File: src/rtl/fetch_sequencer.sv
// fetch_sequencer: stall-aware instruction fetch controller.
// Owns the PC and issues one memory request at a time using a req/ack handshake.
// It presents each fetched word to decode through a valid/ready handshake.
// Optional macro FETCH_ALIGN_CHECK_EN: a misaligned redirect target faults,
// and so does a misaligned RESET_PC.
module fetch_sequencer #(
    parameter int unsigned            WORD      = 64,
    parameter int unsigned            INSTR_LEN = 32,
    parameter logic [WORD-1:0]        RESET_PC  = '0,
    parameter int unsigned            TIMEOUT   = 15
) (
    input  logic                  clk,
    input  logic                  reset,
    output logic                  mem_req,
    output logic [WORD-1:0]       mem_addr,
    input  logic                  mem_ack,
    input  logic [INSTR_LEN-1:0]  mem_rdata,
    output logic [INSTR_LEN-1:0]  instruction,
    output logic [WORD-1:0]       cur_pc,
    output logic                  instr_valid,
    input  logic                  instr_ready,
    input  logic                  pc_src,
    input  logic [WORD-1:0]       branch_target,
    output logic                  fault
);

    localparam int unsigned CW = (TIMEOUT > 1) ? $clog2(TIMEOUT + 1) : 1;

    typedef enum logic [1:0] {
        IDLE,
        REQ,
        HOLD,
        FAULT
    } state_t;

    state_t          state;
    logic [WORD-1:0] pc;
    logic [CW-1:0]   wait_cnt;
    logic [CW-1:0]   cnt_inc;
    logic            timed_out;
    logic [WORD-1:0] next_pc;
    logic            reset_misaligned;
    logic            branch_misaligned;

    // The PC only changes at consume, so it doubles as the stable request address.
    assign mem_addr  = pc;
    assign cnt_inc   = wait_cnt + CW'(1);
    assign timed_out = (TIMEOUT != 0) && (cnt_inc == CW'(TIMEOUT));
    assign next_pc   = pc_src ? branch_target : cur_pc + WORD'(4);

`ifdef FETCH_ALIGN_CHECK_EN
    assign reset_misaligned  = (RESET_PC[1:0] != 2'b00);
    assign branch_misaligned = pc_src && (branch_target[1:0] != 2'b00);
`else
    assign reset_misaligned  = 1'b0;
    assign branch_misaligned = 1'b0;
`endif

    // Fetch FSM with registered handshake outputs; the async reset drops mem_req at once.
    always_ff @(posedge clk or posedge reset) begin
        if (reset) begin
            state       <= IDLE;
            pc          <= RESET_PC;
            cur_pc      <= RESET_PC;
            mem_req     <= 1'b0;
            instruction <= '0;
            instr_valid <= 1'b0;
            fault       <= 1'b0;
            wait_cnt    <= '0;
        end else begin
            case (state)
                IDLE: begin
                    if (reset_misaligned) begin
                        state <= FAULT;
                        fault <= 1'b1;
                    end else begin
                        state   <= REQ;
                        mem_req <= 1'b1;
                    end
                end
                REQ: begin
                    // An ack on the same edge the counter would expire takes priority.
                    if (mem_ack) begin
                        instruction <= mem_rdata;
                        cur_pc      <= pc;
                        instr_valid <= 1'b1;
                        wait_cnt    <= '0;
                        mem_req     <= 1'b0;
                        state       <= HOLD;
                    end else begin
                        wait_cnt <= cnt_inc;
                        if (timed_out) begin
                            mem_req <= 1'b0;
                            fault   <= 1'b1;
                            state   <= FAULT;
                        end
                    end
                end
                HOLD: begin
                    if (instr_ready) begin
                        instr_valid <= 1'b0;
                        if (branch_misaligned) begin
                            fault <= 1'b1;
                            state <= FAULT;
                        end else begin
                            pc      <= next_pc;
                            mem_req <= 1'b1;
                            state   <= REQ;
                        end
                    end
                end
                FAULT: begin
                    mem_req     <= 1'b0;
                    instr_valid <= 1'b0;
                    fault       <= 1'b1;
                end
                default: state <= FAULT;
            endcase
        end
    end

endmodule

File: config.mk
export PLATFORM = asap7
export DESIGN_NAME = fetch_sequencer
export DESIGN_NICKNAME = d
export VERILOG_FILES = /design/src/rtl/fetch_sequencer.sv
export SDC_FILE = /design/constraint.sdc
export NUM_CORES = 1
export LEC_CHECK = 0
export BUFFER_PORTS_ARGS = -buffer_cell BUFx4_ASAP7_75t_R
export CAP_MARGIN = 25
export CORE_MARGIN = 1
export CORE_UTILIZATION = 40
export CORNER = BC
export CTS_CLUSTER_SIZE = 25
export DETAILED_ROUTE_END_ITERATION = 12
export SETUP_SLACK_MARGIN = 5.0
export SLEW_MARGIN = 20
export SYNTH_ARGS = -nofsm -noshare
export SYNTH_HDL_FRONTEND = slang
export SYNTH_SLANG_ARGS = --single-unit
export TNS_END_PERCENT = 5
File: constraint.sdc
# times in ps, capacitances in fF
create_clock -name clk -period 1002 [get_ports clk]
set_input_delay 50.1 -clock clk [delete_from_list [all_inputs] [get_ports clk]]
set_output_delay 50.1 -clock clk [all_outputs]
set_load 0.5 [all_outputs]
==> results.toml <==
[clocking]
clk_latency_ps = 64
cts_hold_buf = 1
cts_sinks = 169
cts_tree = "done"
cts_root_buffer = "BUFx4"
clk_path_buf_depth = 2
cts.clk_slew.worst_paths_ps = 12
cts_buffers = 17
cts_resized = 0
cts_setup_buffers = 0
htreeDepth = 4

[timing]
whs_ps = 13.11
fin_crit_sh_pct = 40.79
hold_viol = 0
fin_crit_ps = 408.8
setup_tns_ps = 0
finalMaxSlewViolations = 0
setup_viol = 0
max_freq_mhz = 2446
finClkSkew_ps = 4.082
rsz0062_at_grt = "no"
worst_pin_slew_ps = 274.1
slew_headroom_pct = 14.34

[run]
timing.max_cap.violations = 0

[floorplanning]
core_um2 = 329.2
die_x_um = 20.25
ios = 264
rows = 67
start_util_pct = 40.48
die_h_um = 20.25
die-area_um2 = 410.1

[grt]
grt_usage_pct = 9.653
grt_pass1_wl_mm = 4.993
grt-ovfl-total = 0
first_global_vias = 9147
grt_max_degree = 104

[cells_and_area]
drive_above_1_share_pct = 37.96
final_common_cell = "BUFx4"
diodes = 0
fin_nets = 1451
layout_common_cells = "BUFx4 (264), INVx1 (200), DFFASRHQNx1 (169), TIEHIx1 (169), OA21x2 (103)"
area_growth_syn_to_layout_pct = 30.75

[route]
first_pass_iters = 4
viasPerCell = 6.605
wire_per_inst_um = 2.164
postRouteAntennaNets = 0
drc = 0
wl_m2_mm = 1.251
postRouteWirelength_mm = 3.237
route.m4.wl_um = 366
wl_m3_mm = 1.472
num_vias = 9881
drt_iter0_markers = 232

[synth]
ys_types = 28
seq_area_frac_synth_pct = 48.08
syn_inst = 947
yosysWarningCount = 1
synth.avg_cell_area_um2 = 0.1407
ys_seq_elements = 169
syn_area_um2 = 133.2

[outcome]
status = "finished, final reports clean"

[placement]
io_buffers = 263
place_congestion = 0.5474
dpl.hpwl_mm = 2.311

[power]
power_frac_comb_pct = 45.9
p_leak_nw = 94.31
clkPwrFrac_pct = 15.6
vdd_ir_drop_max_uv = 1741
switching_share_pct = 31.45
p_int_mw = 1.015
switching_power_mw = 0.4656
powerDensity_nw_per_um2 = 8499
pwr-share-seq_pct = 38.5
total_power_mw = 1.481

[worst_setup_path]
crit_required_ps = 1049
worstSetupEndpointType = "flip-flop"
cp_cell_sequence = "OR5x1, OR4x2, OR5x1, OR3x1, OR3x1, XNOR2x2, AO221x1"
cp_slowest_stage_delay_ps = 93
crit_path_start_kind = "flip-flop"
worstPathMaxFanout = 27
cpMaxStageDelayCell = "OR3x1"
critPathArrivalTime_ps = 456
crit_type = "reg2reg"

[hold_path]
hold_path_class = "in2reg"
logic make-up after synthesis:
| kind of cell | Yosys count | share of synthesized area (%) |
|---|---|---|
| and+or+nand+nor | 257 | 17.22 |
| AOI/OAI and AO/OA | 218 | 19.36 |
| xor gates and xnor gates | 45 | 5.482 |
| buffers and inverters | 257 | 9.826 |
| DFF | 169 | 48.08 |
| other | 1 | 0.03283 |
registers in the layout (all words and copies together) (netlist names):
name,count
cur_pc,64
fault,1
instr_valid,1
instruction,32
mem_addr,64
mem_req,1
state,2
wait_cnt,4
critical path, delay by kind of cell, from the launching register on:
kind,cells,cell delay [ps]
XOR/XNOR,1,22
AND/OR/NAND/NOR,5,293
flip-flops,1,50
AO/OA/AOI/OAI,1,17
power groups by stage:
stage               registers [mW]  logic, mW  clock network, mW
floorplan                    0.561      0.413                  0
global placement             0.574      0.680                  0
detailed placement           0.574      0.684                  0
CTS                          0.570      0.687              0.235
global route                 0.580      0.714              0.242
finish                       0.571      0.680              0.231
routing by layer:
layer | share of wire, % | track usage, % | up-vias
M1 | - | - | 3681
M2 | 39 | 21.79 | 5484
M3 | 45 | 18.12 | 563
M4 | 11 | 4.602 | 153
M5 | 4.5 | 3.122 | 0
M6 | 0 | 0 | 0
M7 | 0 | 0 | -
through the flow:
step	cell area (um^2)	setup WS (ps)	cells	utilization [%]
final	174.2	593.2	1496	52.92
after global routing	174.2	581.4	1496	52.92
after CTS	173.8	592.3	1494	52.80
after detailed placement	168.5	596.7	1462	51.18
after global placement	167.5	596.3	1459	50.89
after floorplan	140.6	634.0	1115	-
area by class of cell:
type,instances,area (um^2)
Clock buffer,31,5.263
Sequential cell,169,64.06
Tie cell,169,7.392
Timing Repair Buffer,272,28.59
Multi-Input combinational cell,520,56.18
Fill cell,1841,155.0
Tap cell,134,3.907
Inverter,201,8.821
path summary, 6_finish.rpt:
check | start | end | slack (ps) | cells after the start
min in group asynchronous | reset | instruction[4] | 14 | 3
worst min-delay path | instr_ready | state[1] | 13 | 3
worst max register to register | cur_pc[5] | mem_addr[37] | 593 | 7
worst max-delay path | cur_pc[5] | mem_addr[37] | 593 | 7
worst min register to register | mem_addr[5] | mem_addr[5] | 44 | 1
max in group asynchronous | reset | mem_addr[22] | 855 | 4
synth_stat cells, drive strengths merged:
| cell | instances | area share [%] |
|---|---|---|
| OR3 | 41 | 2.7 |
| AO32 | 2 | 0.18 |
| OR2 | 42 | 2.8 |
| DFFASRHQN | 169 | 48 |
| OR5 | 5 | 0.44 |
| TIEHI | 1 | 0.033 |
| AND3 | 45 | 3.0 |
| AND4 | 1 | 0.077 |
| INV | 201 | 6.6 |
| OR4 | 20 | 1.5 |
| AND2 | 8 | 0.53 |
| XOR2 | 1 | 0.12 |
| AOI21 | 17 | 1.5 |
| OA22 | 1 | 0.11 |
| NOR2 | 3 | 0.20 |
| AOI22 | 1 | 0.11 |
| AO21 | 19 | 1.2 |
| OA211 | 17 | 1.5 |
| AOI221 | 21 | 3.2 |
| OAI21 | 19 | 1.7 |
| OA21 | 103 | 7.9 |
| NAND2 | 92 | 6.0 |
| XNOR2 | 44 | 5.4 |
| BUF | 56 | 3.2 |
| AO221 | 18 | 2.0 |
Note: power is estimated with default switching activity, not from simulation.
